[src/rtl/ifu_inst_buf_pkg.sv]
// Shared configuration for the IFU instruction buffer: widths, depth,
// constants and the packed {pc, instruction} entry carried through the FIFO.
package ifu_inst_buf_pkg;

  localparam int XLEN       = 32;
  localparam int IBUF_DEPTH = 4;
  localparam int IBUF_PTR_W = $clog2(IBUF_DEPTH);

  localparam logic [31:0] NOP   = 32'h00000013;
  localparam logic        TURE  = 1'b1;
  localparam logic        FALSE = 1'b0;

  typedef struct packed {
    logic [XLEN-1:0] pc;
    logic [31:0]     instr;
  } ibuf_entry_t;

  function automatic logic is_aligned(input logic [XLEN-1:0] pc);
    return (pc[1:0] == 2'b00);
  endfunction

endpackage

[src/rtl/ifu_ibuf_fifo.sv]
// Generic synchronous FIFO: storage, wrapping pointers and occupancy count.
// A synchronous clear empties it and takes priority over push and pop.
// The head entry is read combinationally and reads as zero when empty.
module ifu_ibuf_fifo #(
  parameter int DEPTH = 4,
  parameter int WIDTH = 64,
  parameter int PTR_W = $clog2(DEPTH)
) (
  input  logic             clk,
  input  logic             rst_n,
  input  logic             clear_i,
  input  logic             push_i,
  input  logic [WIDTH-1:0] wdata_i,
  input  logic             pop_i,
  output logic [WIDTH-1:0] rdata_o,
  output logic [PTR_W:0]   count_o,
  output logic             empty_o
);

  logic [WIDTH-1:0] mem_q [DEPTH];
  logic [PTR_W-1:0] wr_ptr_q, wr_ptr_d;
  logic [PTR_W-1:0] rd_ptr_q, rd_ptr_d;
  logic [PTR_W:0]   count_q, count_d;

  // Next pointers and count; DEPTH is a power of two so the pointers wrap naturally.
  always_comb begin
    wr_ptr_d = wr_ptr_q;
    rd_ptr_d = rd_ptr_q;
    count_d  = count_q;
    if (clear_i) begin
      wr_ptr_d = '0;
      rd_ptr_d = '0;
      count_d  = '0;
    end else begin
      if (push_i) wr_ptr_d = wr_ptr_q + 1'b1;
      if (pop_i)  rd_ptr_d = rd_ptr_q + 1'b1;
      case ({push_i, pop_i})
        2'b10:   count_d = count_q + 1'b1;
        2'b01:   count_d = count_q - 1'b1;
        default: count_d = count_q;
      endcase
    end
  end

  // Pointer and count registers.
  always_ff @(posedge clk or negedge rst_n) begin
    if (!rst_n) begin
      wr_ptr_q <= '0;
      rd_ptr_q <= '0;
      count_q  <= '0;
    end else begin
      wr_ptr_q <= wr_ptr_d;
      rd_ptr_q <= rd_ptr_d;
      count_q  <= count_d;
    end
  end

  // Entry storage; a cleared cycle never writes.
  always_ff @(posedge clk or negedge rst_n) begin
    if (!rst_n) begin
      for (int i = 0; i < DEPTH; i++) mem_q[i] <= '0;
    end else if (push_i && !clear_i) begin
      mem_q[wr_ptr_q] <= wdata_i;
    end
  end

  assign empty_o = (count_q == '0);
  assign count_o = count_q;
  assign rdata_o = empty_o ? '0 : mem_q[rd_ptr_q];

endmodule

[src/rtl/ifu_inst_buf.sv]
// Receive side of the IFU fetch interface. Pairs each synchronous-read
// IT-RAM word with the pc that fetched it, queues the pairs, and hands them
// to decode over valid/ready. load_hazerd stalls the IFU one entry early so
// the fetch already in flight always has a free slot.
module ifu_inst_buf
  import ifu_inst_buf_pkg::*;
#(
  parameter int DEPTH = IBUF_DEPTH,
  parameter int PTR_W = IBUF_PTR_W
) (
  input  logic            clk,
  input  logic            rst,
  input  logic [XLEN-1:0] if_pc,
  input  logic [31:0]     if_instruction,
  input  logic            flush_flag,
  output logic            load_hazerd,
  output logic            id_valid,
  input  logic            id_ready,
  output logic [XLEN-1:0] id_pc,
  output logic [31:0]     id_instruction,
  output logic [PTR_W:0]  count
);

  localparam logic [PTR_W:0] HAZ_LEVEL  = (PTR_W+1)'(DEPTH - 1);
  localparam logic [PTR_W:0] FULL_LEVEL = (PTR_W+1)'(DEPTH);

  logic [XLEN-1:0] pc_q, pc_d;
  logic            fetch_vld_q, fetch_vld_d;
  logic            push, pop, empty;
  ibuf_entry_t     wr_entry, rd_entry;

  // Backpressure: flush never blocks the IFU from loading its flush address.
  always_comb begin
    load_hazerd = (count >= HAZ_LEVEL) && !flush_flag;
  end

  // The RAM word arriving next cycle is only usable if the IFU advanced past its pc.
  always_comb begin
    pc_d        = if_pc;
    fetch_vld_d = !load_hazerd && !flush_flag;
  end

  // Remember the fetching pc and whether its RAM word will be worth keeping.
  always_ff @(posedge clk or negedge rst) begin
    if (!rst) begin
      pc_q        <= '0;
      fetch_vld_q <= FALSE;
    end else begin
      pc_q        <= pc_d;
      fetch_vld_q <= fetch_vld_d;
    end
  end

  assign push     = fetch_vld_q && !flush_flag;
  assign pop      = id_valid && id_ready;
  assign wr_entry = '{pc: pc_q, instr: if_instruction};

  ifu_ibuf_fifo #(
    .DEPTH (DEPTH),
    .WIDTH ($bits(ibuf_entry_t)),
    .PTR_W (PTR_W)
  ) u_fifo (
    .clk     (clk),
    .rst_n   (rst),
    .clear_i (flush_flag),
    .push_i  (push),
    .wdata_i (wr_entry),
    .pop_i   (pop),
    .rdata_o (rd_entry),
    .count_o (count),
    .empty_o (empty)
  );

  assign id_valid       = !empty;
  assign id_pc          = rd_entry.pc;
  assign id_instruction = rd_entry.instr;

  a_no_overflow: assert property (@(posedge clk) disable iff (!rst)
    !(push && (count == FULL_LEVEL) && !pop));
  a_no_underflow: assert property (@(posedge clk) disable iff (!rst)
    !(pop && (count == '0)));
  a_pc_aligned: assert property (@(posedge clk) disable iff (!rst)
    is_aligned(pc_q));

endmodule

[config.mk]
export PLATFORM = asap7
export DESIGN_NAME = ifu_inst_buf
export DESIGN_NICKNAME = d
export VERILOG_FILES = /design/src/rtl/ifu_inst_buf_pkg.sv /design/src/rtl/ifu_ibuf_fifo.sv /design/src/rtl/ifu_inst_buf.sv
export SDC_FILE = /design/constraint.sdc
export NUM_CORES = 1
export LEC_CHECK = 0
export ABC_AREA = 1
export BUFFER_PORTS_ARGS = -buffer_cell BUFx2_ASAP7_75t_R
export CAP_MARGIN = 25
export CORE_MARGIN = 1
export CORE_UTILIZATION = 39
export CORNER = BC
export DETAILED_ROUTE_END_ITERATION = 7
export SYNTH_ARGS = -nofsm -noshare
export SYNTH_HDL_FRONTEND = slang
export SYNTH_SLANG_ARGS = --single-unit
[constraint.sdc]
# times in ps, capacitances in fF
create_clock -name clk -period 220 [get_ports clk]
set_input_delay 11 -clock clk [delete_from_list [all_inputs] [get_ports clk]]
set_output_delay 11 -clock clk [all_outputs]
set_load 2 [all_outputs]
Word-level counts from Yosys, hierarchy flattened --
Index checks and enable logic that the tools add are counted.
Operators by class: add/sub/neg operators 4, shifts and indexed selects 0, equality and inequality tests 2, $lt $le $gt $ge 4, multiply operators 0, divide/modulo/power cells 0, reduce and logical (&&, ||, !) cells 13, bitwise gates (word level) 2, multiplexer cells 13
Operators by type and width (count):
- bitwise mux 256 bit | 1
- two-way mux 64 bit | 4
- binary-select mux 64 bit (select 2 bit) | 1
- demux 64 bit (select 2 bit) | 1
- two-way mux 2 bit | 4
- >= comparator 3 bit (second input constant) | 2
- logical AND 1 bit | 6
- NOT 2 -> 3 bit | 2
- case mux 3 bit (2 select lines) | 1
- adder 2 x 1 -> 2 bit (second input constant) | 2
- nonzero test 2 bit | 2
- adder 3 x 1 -> 3 bit (second input constant) | 1
- >= comparator 3 x 2 -> 1 bit (second input constant) | 1
- logical NOT 1 bit | 3
- logical NOT 3 bit | 1
- less-than comparator 3 x 1 -> 1 bit (second input constant) | 1
- two-way mux 3 bit | 1
- nonzero test 3 bit | 1
- subtractor 3 x 1 -> 3 bit (second input constant) | 1
- == test 2 x 1 -> 1 bit (second input constant) | 1
- == test 2 bit (second input constant) | 1
Word-level totals: bits of input ports 68, register bits 296, latch bits 0, ROM bits 0, RAM bits 0, memories 0, output and inout bits 69, word-level logic and storage cells 47

Logic depth before layout (Yosys ltp) --
Gate-level depths: netlist of the first run.
depth after elaboration 6, gate-level depth with buffers 7, mapped depth without buffers 7

Modules after synthesis --
From an unflattened synthesis of the first run, not the netlist that was laid out.
Second synthesis, totals: cells, all modules 1514, area total of the unflattened synthesis 222.724 sq um
By module, submodules not included:
- ifu_ibuf_fifo | seq. area each 99.698 sq um, area each 208.042 sq um, times used 1, cells an instance 1441
- ifu_inst_buf | seq. area each 12.510 sq um, area each 14.682 sq um, times used 1, cells an instance 73

Worst setup path after synthesis of the first run --
No wires, ideal clock.
path type register -> register, start point reg u_fifo.count_q[0] (netlist: u_fifo.count_o[0]), end point reg u_fifo.count_q[1] (netlist: u_fifo.count_o[1]), arrival time 157.3 ps, library setup time 15.0 ps, required time 205.0 ps, clock period less this slack 172.3 ps, buffers on the path 0, setup slack 47.7 ps, cell stages (with the launch flop) 8, path through DFFASRHQNx1 NAND2x2 OAI21x1 NOR2x1 INVx2 NAND2x1 OAI21x1 OAI21x1
Between the ends: longest elaborated chain between the ends 6, elaborated cells between the ends (all ways) 10, classes of those cells 2 x add/sub; 2 x eq/ne; 2 x mux; 4 x reduce/logical
RTL lines:
- start: declaration | RTL line ifu_ibuf_fifo.sv:23 | logic [PTR_W:0] count_q, count_d;
- start signal: assignment | RTL line ifu_ibuf_fifo.sv:54 | count_q <= count_d;
- logical NOT 3 bit | RTL line ifu_ibuf_fifo.sv:67 | assign empty_o = (count_q == '0);
- logical NOT 1 bit | RTL line ifu_inst_buf.sv:74 | assign id_valid = !empty;
- logical AND 1 bit | RTL line ifu_inst_buf.sv:55 | assign pop = id_valid && id_ready;
- == test 2 x 1 -> 1 bit or == test 2 bit (tied branches) | RTL line ifu_ibuf_fifo.sv:37 | case ({push_i, pop_i})
- case mux 3 bit (2 select lines) | RTL line ifu_ibuf_fifo.sv:37
- two-way mux 3 bit | RTL line ifu_ibuf_fifo.sv:30 | if (clear_i) begin
Several ways; a longest one is shown, not always the timed one. A chain may end at the register's enable or synchronous reset.

Worst setup path after layout of the first run --
start point reg u_fifo.rd_ptr_q[0], end point out id_pc[3]
Between the ends: longest elaborated chain between the ends 5
RTL lines:
- start: declaration | RTL line ifu_ibuf_fifo.sv:22 | logic [PTR_W-1:0] rd_ptr_q, rd_ptr_d;
- start signal: assignment | RTL line ifu_ibuf_fifo.sv:53 | rd_ptr_q <= rd_ptr_d;
- NOT 2 -> 3 bit (implied by the code) | RTL line ifu_ibuf_fifo.sv:69 | assign rdata_o = empty_o ? '0 : mem_q[rd_ptr_q];
- binary-select mux 64 bit (select 2 bit) | RTL line ifu_ibuf_fifo.sv:69
- two-way mux 64 bit (implied by the code) (2 in a row) | RTL line ifu_ibuf_fifo.sv:69
- two-way mux 64 bit | RTL line ifu_ibuf_fifo.sv:69
- end: declaration | RTL line ifu_inst_buf.sv:19 | output logic [XLEN-1:0] id_pc,
No other way between the ends. The select of a mux whose other input is x is not followed.

==> qor.txt, run 1 <==
Crit-path cells -> BUFx6f, INVx8, BUFx12f, AO21x1, AO21x1, AOI21x1, BUFx3
M2 Use GR -> 0.247
Die area -> 625 um2
Die Wd -> 25.0 um
Worst R2R Start -> u_fifo.wr_ptr_q[1]
Nature of the critical path startpoint -> register
LEAKAGE -> 0.131 uW
Gr busiest metal -> M2
Clock Latency Late Sink -> 66 ps
DRC violations left -> 0
Clock slew at reported path FFs -> 16 ps
DPL Wire Length -> 2910 um
M3 routed WL -> 2610 um
Cell mode on critical path -> AO21x1
Post-Route Skew -> 6.58 ps
Num CTS Buffers -> 17
Number of DRC markers in iteration 0 -> 277
Cell area after layout -> 270 um2
First-pass GRT wire length -> 8100 um
Status -> finished, violations left
Starting Density -> 0.396
HP Class -> in -> reg
Num rows -> 84
Grt ovf -> 0
Final Cycle Share -> 1.10
Setup crit start -> u_fifo.rd_ptr_q[0]
Maxcap violations -> 0
Most common cell after layout, fill and taps aside -> BUFx2
CP required -> 209 ps
Grt M4 use -> 0.0176
Maximum fanout along the worst path -> 12
Drt first pass iters -> 4
Reg2Reg Setup Slack -> 2 ps
M2 WL -> 1980 um
Vias in the first global route -> 14900
GRT Total Usage -> 0.101
Power per cell area -> 37300 nW/um2
CTS sink cnt -> 296
Core Box Area -> 521 um2
Final setup violation count -> 64
R2R depth -> 7
Fmax -> 4.13 GHz
Worst-margin pin slew -> 285 ps
Mean Syn Cell Area -> 0.156 um2
Clock tree buffer depth -> 3
Synth Cell Area -> 206 um2
Final Max Tran Viols -> 0
Crit path kind -> reg -> out
CP max stage cell -> DFFASRHQNx1
VDD IR max -> 9.60 mV
Finished Core Util -> 0.518
Sequential share of the synthesized area -> 0.544
Netlist cell types -> 22
Fin. Hold Viols -> 0
Most frequent cells in the layout -> 447 x BUFx2, 389 x AO21x1, 296 x DFFASRHQNx1, 296 x TIEHIx1
TritonCTS clock tree -> done
ANT nets after route -> 0
Final net count -> 2165
Root buf cell -> BUFx8
Failing checks -> setup timing
Slew HR -> 0.109
Delay-heaviest family, CP -> buffers and inverters
Drt total wl -> 5240 um
Setup crit end kind -> output port
WP data arrival -> 231 ps
End point of the critical path -> id_pc[3]
DR vias -> 15900
M4 WL -> 518 um
WL/cell -> 2.30 um
Synth Instances -> 1325
Levels on crit path -> 7
RSZ-0062 raised after global routing -> true
Share of cells above drive strength 1 -> 0.354
# diodes -> 0
Fin crit period -> 242 ps
Synth-to-layout area growth -> 30.7%
DR vias/cell -> 7.01
Reg2reg end -> u_fifo.mem_q[64]
Seq cells post-synth -> 296
IO buf count -> 136
Final WS setup -> -22.1 ps
Largest net degree at the start of global routing -> 89
Die H -> 25.0 um
GPL Wtd Cong -> 0.546
Placed cell area -> 232 um2
Worst Path Buf+Inv -> 4
Yosys warns -> 1
Max H-tree Level -> 1
Num ports -> 137
Max stage delay on crit path -> 43 ps
Grt M3 use -> 0.213
-- area by class of cell --
class	instances	area (um2)
fill	2596	251
clock inverter	5	0.642
tie	296	12.9
sequential	296	112
tap	168	4.90
clock buffer	21	5.57
multi-input combinational	870	83.0
inverter	47	2.25
timing repair inverter	1	0.0583
timing repair buffer	568	47.9
-- sequential cells by signal (all words and copies together) (netlist names) --
name and cells:
fetch_vld_q 1, pc_q 32, u_fifo.rd_ptr_q 2, u_fifo.wr_ptr_q 2
u_fifo.mem_q 256, u_fifo.count_o 3
-- through the flow --
step | TNS, ps | instances | power (uW) | worst slack, ps | hold WS (ps)
floorplan | 0 | 1620 | 7210 | 47.7 | -5.90
global placement | 0 | 1867 | 8060 | 24.5 | 12.0
detailed placement | 0 | 1867 | 8090 | 23.0 | 12.1
CTS | -1182 | 2268 | 9990 | -21.1 | 0.350
global route | -1743 | 2272 | 10400 | -31.5 | 2.07
finish | -1159 | 2272 | 10100 | -22.1 | 3.44
-- cells in the mapped netlist --
cell type | number | area share
AND3x1 | 2 | 0.00085
AND2x2 | 34 | 0.014
AO21x1 | 389 | 0.17
OAI21x1 | 69 | 0.039
OR4x1 | 3 | 0.0015
OA21x2 | 99 | 0.049
AND2x4 | 1 | 0.00071
NAND2x1 | 100 | 0.042
BUFx4f | 9 | 0.0051
AOI21x1 | 96 | 0.054
OA211x2 | 1 | 0.00057
TIEHIx1 | 1 | 0.00021
INVx1 | 42 | 0.0089
NAND2x2 | 3 | 0.0021
BUFx3 | 27 | 0.011
NAND3x1 | 2 | 0.0016
INVx2 | 5 | 0.0014
BUFx2 | 74 | 0.026
BUFx6f | 1 | 0.00071
NOR2x2 | 1 | 0.00071
NOR2x1 | 70 | 0.030
DFFASRHQNx1 | 296 | 0.54
-- timing repair --
item | 4_1_cts | 5_1_grt
hold endpoints to repair | 302 | 0
hold buffers | 360 | 0
pin swaps | 40 | 27
setup buffers | 7 | 2
setup endpoints to repair | 65 | 66
cloned | 8 | 3
-- kinds of logic (layout without fill, tap and decap cells) --
kind of cell	count (synthesis)	in the layout	share of synthesized area
compound gates	654	654	0.308
flops	296	296	0.544
simple gates	216	216	0.0940
buf+inv	158	642	0.0537
other cells	1	296	0.000212
-- per-layer routing --
metal  up-vias  share of wire
M1        5734              -
M2        9078           0.38
M3         987           0.50
M4         123          0.099
M5           0          0.024
M6           0              0
M7           -              0
-- worst register-to-register path, delay by kind of cell (launching register included) --
| kind | cells | stage delay (ps) |
|---|---|---|
| flip-flops | 1 | 47 |
| AND/OR/NAND/NOR | 2 | 42 |
| AO/OA/AOI/OAI | 1 | 17 |
| buffers and inverters | 4 | 96 |
-- worst min-delay path by stage --
| stage | from | to | slack [ps] | cells after the start |
|---|---|---|---|---|
| 6_report | if_instruction[15] | u_fifo.mem_q[207] | 3 | 5 |
| 5_1_grt | if_instruction[15] | u_fifo.mem_q[15] | 2 | 5 |
| 4_1_cts | if_pc[3] | pc_q[3] | 0.4 | 6 |
| 3_5_place_dp | if_pc[19] | pc_q[19] | 12 | 1 |
| 3_3_place_gp | if_pc[27] | pc_q[27] | 12 | 1 |
| 2_1_floorplan | rst | fetch_vld_q | -6 | 0 |
-- where the power goes --
part | leakage (uW) | switching [uW] | total (uW) | internal [uW]
registers | 0.0357 | 635 | 4000 | 3360
clock network | 0.00581 | 715 | 1440 | 720
logic | 0.0893 | 2180 | 4620 | 2450
total | 0.131 | 3530 | 10100 | 6530
(Power assumes the default switching activity.)
==> inputs of run 2 (changes only) <==
--- a/config.mk
+++ b/config.mk
@@ -9,7 +9,7 @@
 export BUFFER_PORTS_ARGS = -buffer_cell BUFx2_ASAP7_75t_R
 export CAP_MARGIN = 25
 export CORE_MARGIN = 1
-export CORE_UTILIZATION = 39
+export CORE_UTILIZATION = 30
 export CORNER = BC
 export DETAILED_ROUTE_END_ITERATION = 7
 export SYNTH_ARGS = -nofsm -noshare
==> qor.txt, run 2 (synthesized netlist as in run 1, its figures left out) <==
Status -> finished, violations left
Failing checks -> setup timing
Fin. Hold Viols -> 0 (unchanged)
Grt M3 use -> 0.174 (-0.0392)
Power per cell area -> 37900 nW/um2 (+1.5%)
WL/cell -> 2.34 um (+1.4%)
Root buf cell -> BUFx8
Max reg flops -> 256 (unchanged)
Largest net degree at the start of global routing -> 64 (-28%)
Core Box Area -> 679 um2 (+30%)
Clock tree buffer depth -> 3 (unchanged)
Vias in the first global route -> 14800 (-0.17%)
Most frequent cells in the layout -> 444 x BUFx2, 389 x AO21x1, 296 x DFFASRHQNx1, 296 x TIEHIx1
Num CTS Buffers -> 18 (+1)
HP Class -> in -> reg
DRC violations left -> 0 (unchanged)
DR vias -> 16000 (+0.64%)
Fmax -> 3.84 GHz (-7.0%)
Nature of the critical path startpoint -> register
Grt ovf -> 0 (unchanged)
Share of cells above drive strength 1 -> 0.364 (+0.00985)
Die Wd -> 28.2 um (+13%)
Crit-path cells -> NAND2x2, NOR2x2, BUFx10, AOI21x1, BUFx3
DR vias/cell -> 6.74 (-3.8%)
ANT nets after route -> 0 (unchanged)
Drt total wl -> 5550 um (+6.0%)
Pre-CTS setup slack -> 23.6 ps (+0.591 ps)
IO buf count -> 136 (unchanged)
Max H-tree Level -> 1 (unchanged)
Reg2Reg Setup Slack -> 5 ps (+3 ps)
Maxcap violations -> 0 (unchanged)
RSZ-0062 raised after global routing -> true
Fill count -> 3291 (+27%)
Final setup violation count -> 65 (+1.6%)
Fin crit period -> 260 ps (+18.1 ps)
Final Cycle Share -> 1.18 (+0.0822)
Maximum fanout along the worst path -> 23 (+11)
DPL Wire Length -> 3060 um (+4.9%)
LEAKAGE -> 0.141 uW (+8.2%)
Max stage delay on crit path -> 49 ps (+6 ps)
Top reg by flops -> u_fifo.mem_q
Number of DRC markers in iteration 0 -> 321 (+16%)
M2 Use GR -> 0.192 (-0.0543)
Crit path kind -> reg -> out
Final WS setup -> -40.2 ps (-18.1 ps)
Drt first pass iters -> 4 (unchanged)
Worst-margin pin slew -> 138 ps (-147 ps)
CP max stage cell -> DFFASRHQNx1
Die H -> 28.2 um (+13%)
Most common cell after layout, fill and taps aside -> BUFx2
Post-Route Skew -> 6.27 ps (-0.317 ps)
DP Cell Count -> 1938 (+3.8%)
Num ports -> 137 (unchanged)
VDD IR max -> 14.2 mV (+48%)
Synth-to-layout area growth -> 35.1%
Clock slew at reported path FFs -> 14 ps (-2 ps)
CTS sink cnt -> 296 (unchanged)
Gr busiest metal -> M2
Setup crit end kind -> output port
Post-Layout Cell Count -> 2376 (+4.6%)
GRT Total Usage -> 0.0813 (-0.0201)
First-pass GRT wire length -> 8290 um (+2.4%)
Final Max Tran Viols -> 0 (unchanged)
Clock Latency Late Sink -> 68 ps (+2 ps)
Starting Density -> 0.304 (-0.0924)
Final net count -> 2191 (+1.2%)
WP data arrival -> 249 ps (+18 ps)
GPL Wtd Cong -> 0.538 (-1.5%)
CP required -> 209 ps (about the same)
Grt M4 use -> 0.0160 (-0.00157)
Slew HR -> 0.570 (+0.460)
TritonCTS clock tree -> done
Finished Core Util -> 0.410 (-0.108)
# diodes -> 0 (unchanged)
Die area -> 796 um2 (+27%)
Num rows -> 96 (+14%)
[run 2: cell types whose count changed in the layout (fill, tap and decap cells not counted), sizes merged]
cell     change
INV          +1
BUF         +29
CKINVDC      +1
[run 2: power by group]
| part | switching [uW] | internal (uW) | leakage (uW) | total [uW] |
|---|---|---|---|---|
| clock network | 770 | 901 | 0.00735 | 1670 |
| logic | 2220 | 2650 | 0.0984 | 4870 |
| registers | 642 | 3360 | 0.0357 | 4000 |
| total | 3630 | 6910 | 0.141 | 10500 |
[run 2: layer usage]
layer  up-vias  routed length [um]
M1        5791                   -
M2        9208                2080
M3         908                2850
M4         117                 502
M5           0                 119
M6           0                   0
M7           -                   0
[run 2: path summary, 6_finish.rpt]
path,from,end,depth (start not counted)
setup reg to reg,u_fifo.wr_ptr_q[1],u_fifo.mem_q[136],6
min in group asynchronous,rst,u_fifo.mem_q[138],6
setup / recovery,u_fifo.count_o[1],id_instruction[3],5
hold / removal,if_pc[0],pc_q[0],6
hold reg to reg,u_fifo.mem_q[186],u_fifo.mem_q[186],1
max in group asynchronous,rst,u_fifo.mem_q[71],7
[run 2: critical path: cells and delay by family, from the launching register on]
family,cells,cell delay (ps)
buffers and inverters,2,42
AOI/OAI and AO/OA,1,27
and+or+nand+nor,2,32
DFF,1,49
[run 2: layout make-up]
| class | count | area [um2] | area share |
|---|---|---|---|
| tie | 296 | 12.9 | 0.0465 |
| inverter | 47 | 2.25 | 0.00806 |
| sequential | 296 | 112 | 0.403 |
| clock inverter | 7 | 1.06 | 0.00382 |
| timing repair buffer | 593 | 52.9 | 0.190 |
| tap | 241 | 7.03 | 0.0252 |
| timing repair inverter | 1 | 0.0583 | 0.000209 |
| clock buffer | 25 | 6.88 | 0.0247 |
| multi-input combinational | 870 | 83.2 | 0.299 |
[run 2: per-stage QoR]
stage | cell area [um2] | power (uW) | setup TNS (ps) | hold slack (ps)
2_1_floorplan | 219 | 7210 | 0 | -5.90
4_1_cts | 275 | 10400 | -1843 | 0.162
3_5_place_dp | 235 | 8150 | 0 | 10.9
3_3_place_gp | 235 | 8110 | 0 | 9.94
6_report | 279 | 10500 | -1684 | 4.43
5_1_grt | 279 | 10900 | -2421 | 0.764
[run 2: timing repair]
| item | in CTS | in global routing |
|---|---|---|
| hold buffers | 365 | 0 |
| setup buffers | 11 | 6 |
| hold endpoints to repair | 445 | 0 |
| pin swaps | 34 | 22 |
| gates resized for setup | 59 | 38 |
| gates cloned | 15 | 9 |
| setup endpoints to repair | 65 | 68 |
==> inputs of run 3 (changes only) <==
--- a/config.mk
+++ b/config.mk
@@ -9,7 +9,7 @@
 export BUFFER_PORTS_ARGS = -buffer_cell BUFx2_ASAP7_75t_R
 export CAP_MARGIN = 25
 export CORE_MARGIN = 1
-export CORE_UTILIZATION = 30
+export CORE_UTILIZATION = 45
 export CORNER = BC
 export DETAILED_ROUTE_END_ITERATION = 7
 export SYNTH_ARGS = -nofsm -noshare
==> qor.txt, run 3 (synthesized netlist as in run 1, its figures left out) <==
Worst-margin pin slew -> 208 ps (+70.2 ps)
DR vias -> 16000 (+0.012%)
Share of cells above drive strength 1 -> 0.358 (-0.00605)
Die Wd -> 23.4 um (-17%)
Nature of the critical path startpoint -> register
Fin crit period -> 246 ps (-14.3 ps)
WL/cell -> 2.37 um (+1.4%)
Levels on crit path -> 5 (unchanged)
DR vias/cell -> 7.05 (+4.5%)
Slew HR -> 0.350 (-0.219)
DPL Wire Length -> 2840 um (-7.2%)
Fin. Hold Viols -> 0 (unchanged)
Worst R2R Start -> fetch_vld_q
GPL Wtd Cong -> 0.543 (+0.97%)
Placed cell area -> 231 um2 (-1.4%)
Delay-heaviest family, CP -> buffers and inverters
Num ports -> 137 (unchanged)
Clock slew at reported path FFs -> 15 ps (about the same)
Reg2Reg Setup Slack -> 15 ps (+10 ps)
IO buf count -> 136 (unchanged)
Cell area after layout -> 274 um2 (-1.8%)
Grt ovf -> 0 (unchanged)
CP max stage cell -> DFFASRHQNx1
LEAKAGE -> 0.137 uW (-3.2%)
Top Metal Used -> M5
M4 WL -> 561 um (+12%)
HP Class -> in -> reg
Most frequent cells in the layout -> 441 x BUFx2, 389 x AO21x1, 296 x DFFASRHQNx1, 296 x TIEHIx1, 100 x NAND2x1
Crit path kind -> reg -> out
Starting Density -> 0.459 (+0.155)
Die area -> 548 um2 (-31%)
WHS Path Cells -> 6 (unchanged)
DRC violations left -> 0 (unchanged)
Pre-CTS setup slack -> 30.5 ps (+6.95 ps)
Final net count -> 2174 (-0.78%)
Setup TNS -> -1286 ps (+398 ps)
Setup crit start -> u_fifo.count_o[2]
CP required -> 209 ps (about the same)
Power Total -> 10500 uW (-0.23%)
Final WS setup -> -25.9 ps (+14.3 ps)
TritonCTS clock tree -> done
# diodes -> 0 (unchanged)
Maxcap violations -> 0 (unchanged)
Clock Latency Late Sink -> 67 ps (about the same)
Worst Hold End -> pc_q[14]
Drt total wl -> 5380 um (-3.0%)
Core Box Area -> 449 um2 (-34%)
R2R depth -> 7 (+1)
Power per cell area -> 38500 nW/um2 (+1.6%)
Most common cell after layout, fill and taps aside -> BUFx2
Final setup violation count -> 65 (unchanged)
Crit-path cells -> INVx2, NOR2x2, BUFx10, AOI21x1, BUFx2
Drt first pass iters -> 4 (unchanged)
First-pass GRT wire length -> 8060 um (-2.9%)
Final Cycle Share -> 1.12 (-0.0648)
Reg2reg end -> u_fifo.mem_q[66]
Fill count -> 2380 (-28%)
M3 routed WL -> 2620 um (-8.0%)
Setup crit end kind -> output port
Clock tree buffer depth -> 3 (unchanged)
Top reg by flops -> u_fifo.mem_q
Max reg flops -> 256 (unchanged)
M2 WL -> 2080 um (-0.14%)
Final Max Tran Viols -> 0 (unchanged)
Synth-to-layout area growth -> 32.6%
Hold path startpoint -> if_pc[14]
Num rows -> 78 (-19%)
Failing checks -> setup timing
ANT nets after route -> 0 (unchanged)
Largest net degree at the start of global routing -> 55 (-14%)
Num CTS Buffers -> 18 (unchanged)
Root buf cell -> BUFx8
CTS sink cnt -> 296 (unchanged)
VDD IR max -> 16.5 mV (+16%)
Vias in the first global route -> 14700 (-0.71%)
Number of DRC markers in iteration 0 -> 320 (-0.31%)
GRT Total Usage -> 0.113 (+0.0320)
Post-Route Skew -> 6.66 ps (+0.389 ps)
WP data arrival -> 235 ps (-14 ps)
Max H-tree Level -> 1 (unchanged)
RSZ-0062 raised after global routing -> true
Status -> finished, violations left
Maximum fanout along the worst path -> 17 (-26%)
Worst Path Buf+Inv -> 3 (+1)
Max stage delay on crit path -> 49 ps (about the same)
Fmax -> 4.07 GHz (+5.8%)
Die H -> 23.4 um (-17%)
run 3: report_power, final:
part,leakage (uW),switching [uW],internal [uW]
Clock,0.00737,741,925
Combinational,0.0939,2230,2630
Sequential,0.0357,636,3360
run 3: worst max path at each step:
stage	to	slack (ps)
final	id_instruction[18]	-26
after global routing	id_instruction[2]	-34
after CTS	id_instruction[10]	-24
after detailed placement	u_fifo.mem_q[247]	31
after global placement	u_fifo.mem_q[228]	33
after floorplan	u_fifo.count_o[1]	48
run 3: layer usage:
metal / vias to the layer above / GRT usage
M7: - / 0
M6: 0 / 0
M5: 0 / 0.0181
M4: 111 / 0.0224
M3: 1069 / 0.232
M2: 9089 / 0.283
M1: 5757 / -
run 3: area by class of cell:
cell class / instances / area [um2] / area share
well taps: 156 / 4.55 / 0.0166
tie cells: 296 / 12.9 / 0.0473
multi-input cells: 870 / 83.0 / 0.303
clock inverters: 5 / 0.394 / 0.00144
repair buffers: 576 / 50.9 / 0.186
clock buffers: 27 / 7.19 / 0.0263
flip-flops and latches: 296 / 112 / 0.410
inverters: 47 / 2.30 / 0.00842
repair inverters: 1 / 0.0875 / 0.000320
run 3: worst min-delay path, stage by stage:
cell and delay (ps):
BUFx2 10, BUFx2 12, BUFx2 12, BUFx2 12, BUFx2 12, BUFx2 12
run 3: repair_timing:
action	4_1_cts	5_1_grt
hold endpoints to repair	328	0
cloned	16	8
hold buffers	351	0
setup buffers	12	7
resized for setup	75	46
endpoints found under the setup margin	65	65
pin swaps	17	36
run 3: per-stage QoR:
stage | util | cells | hold slack (ps)
global placement | 0.515 | 1850 | 12.0
floorplan | - | 1620 | -5.90
detailed placement | 0.515 | 1850 | 12.1
CTS | 0.602 | 2261 | 0.138
finish | 0.609 | 2274 | 2.14
global route | 0.609 | 2274 | 0.289
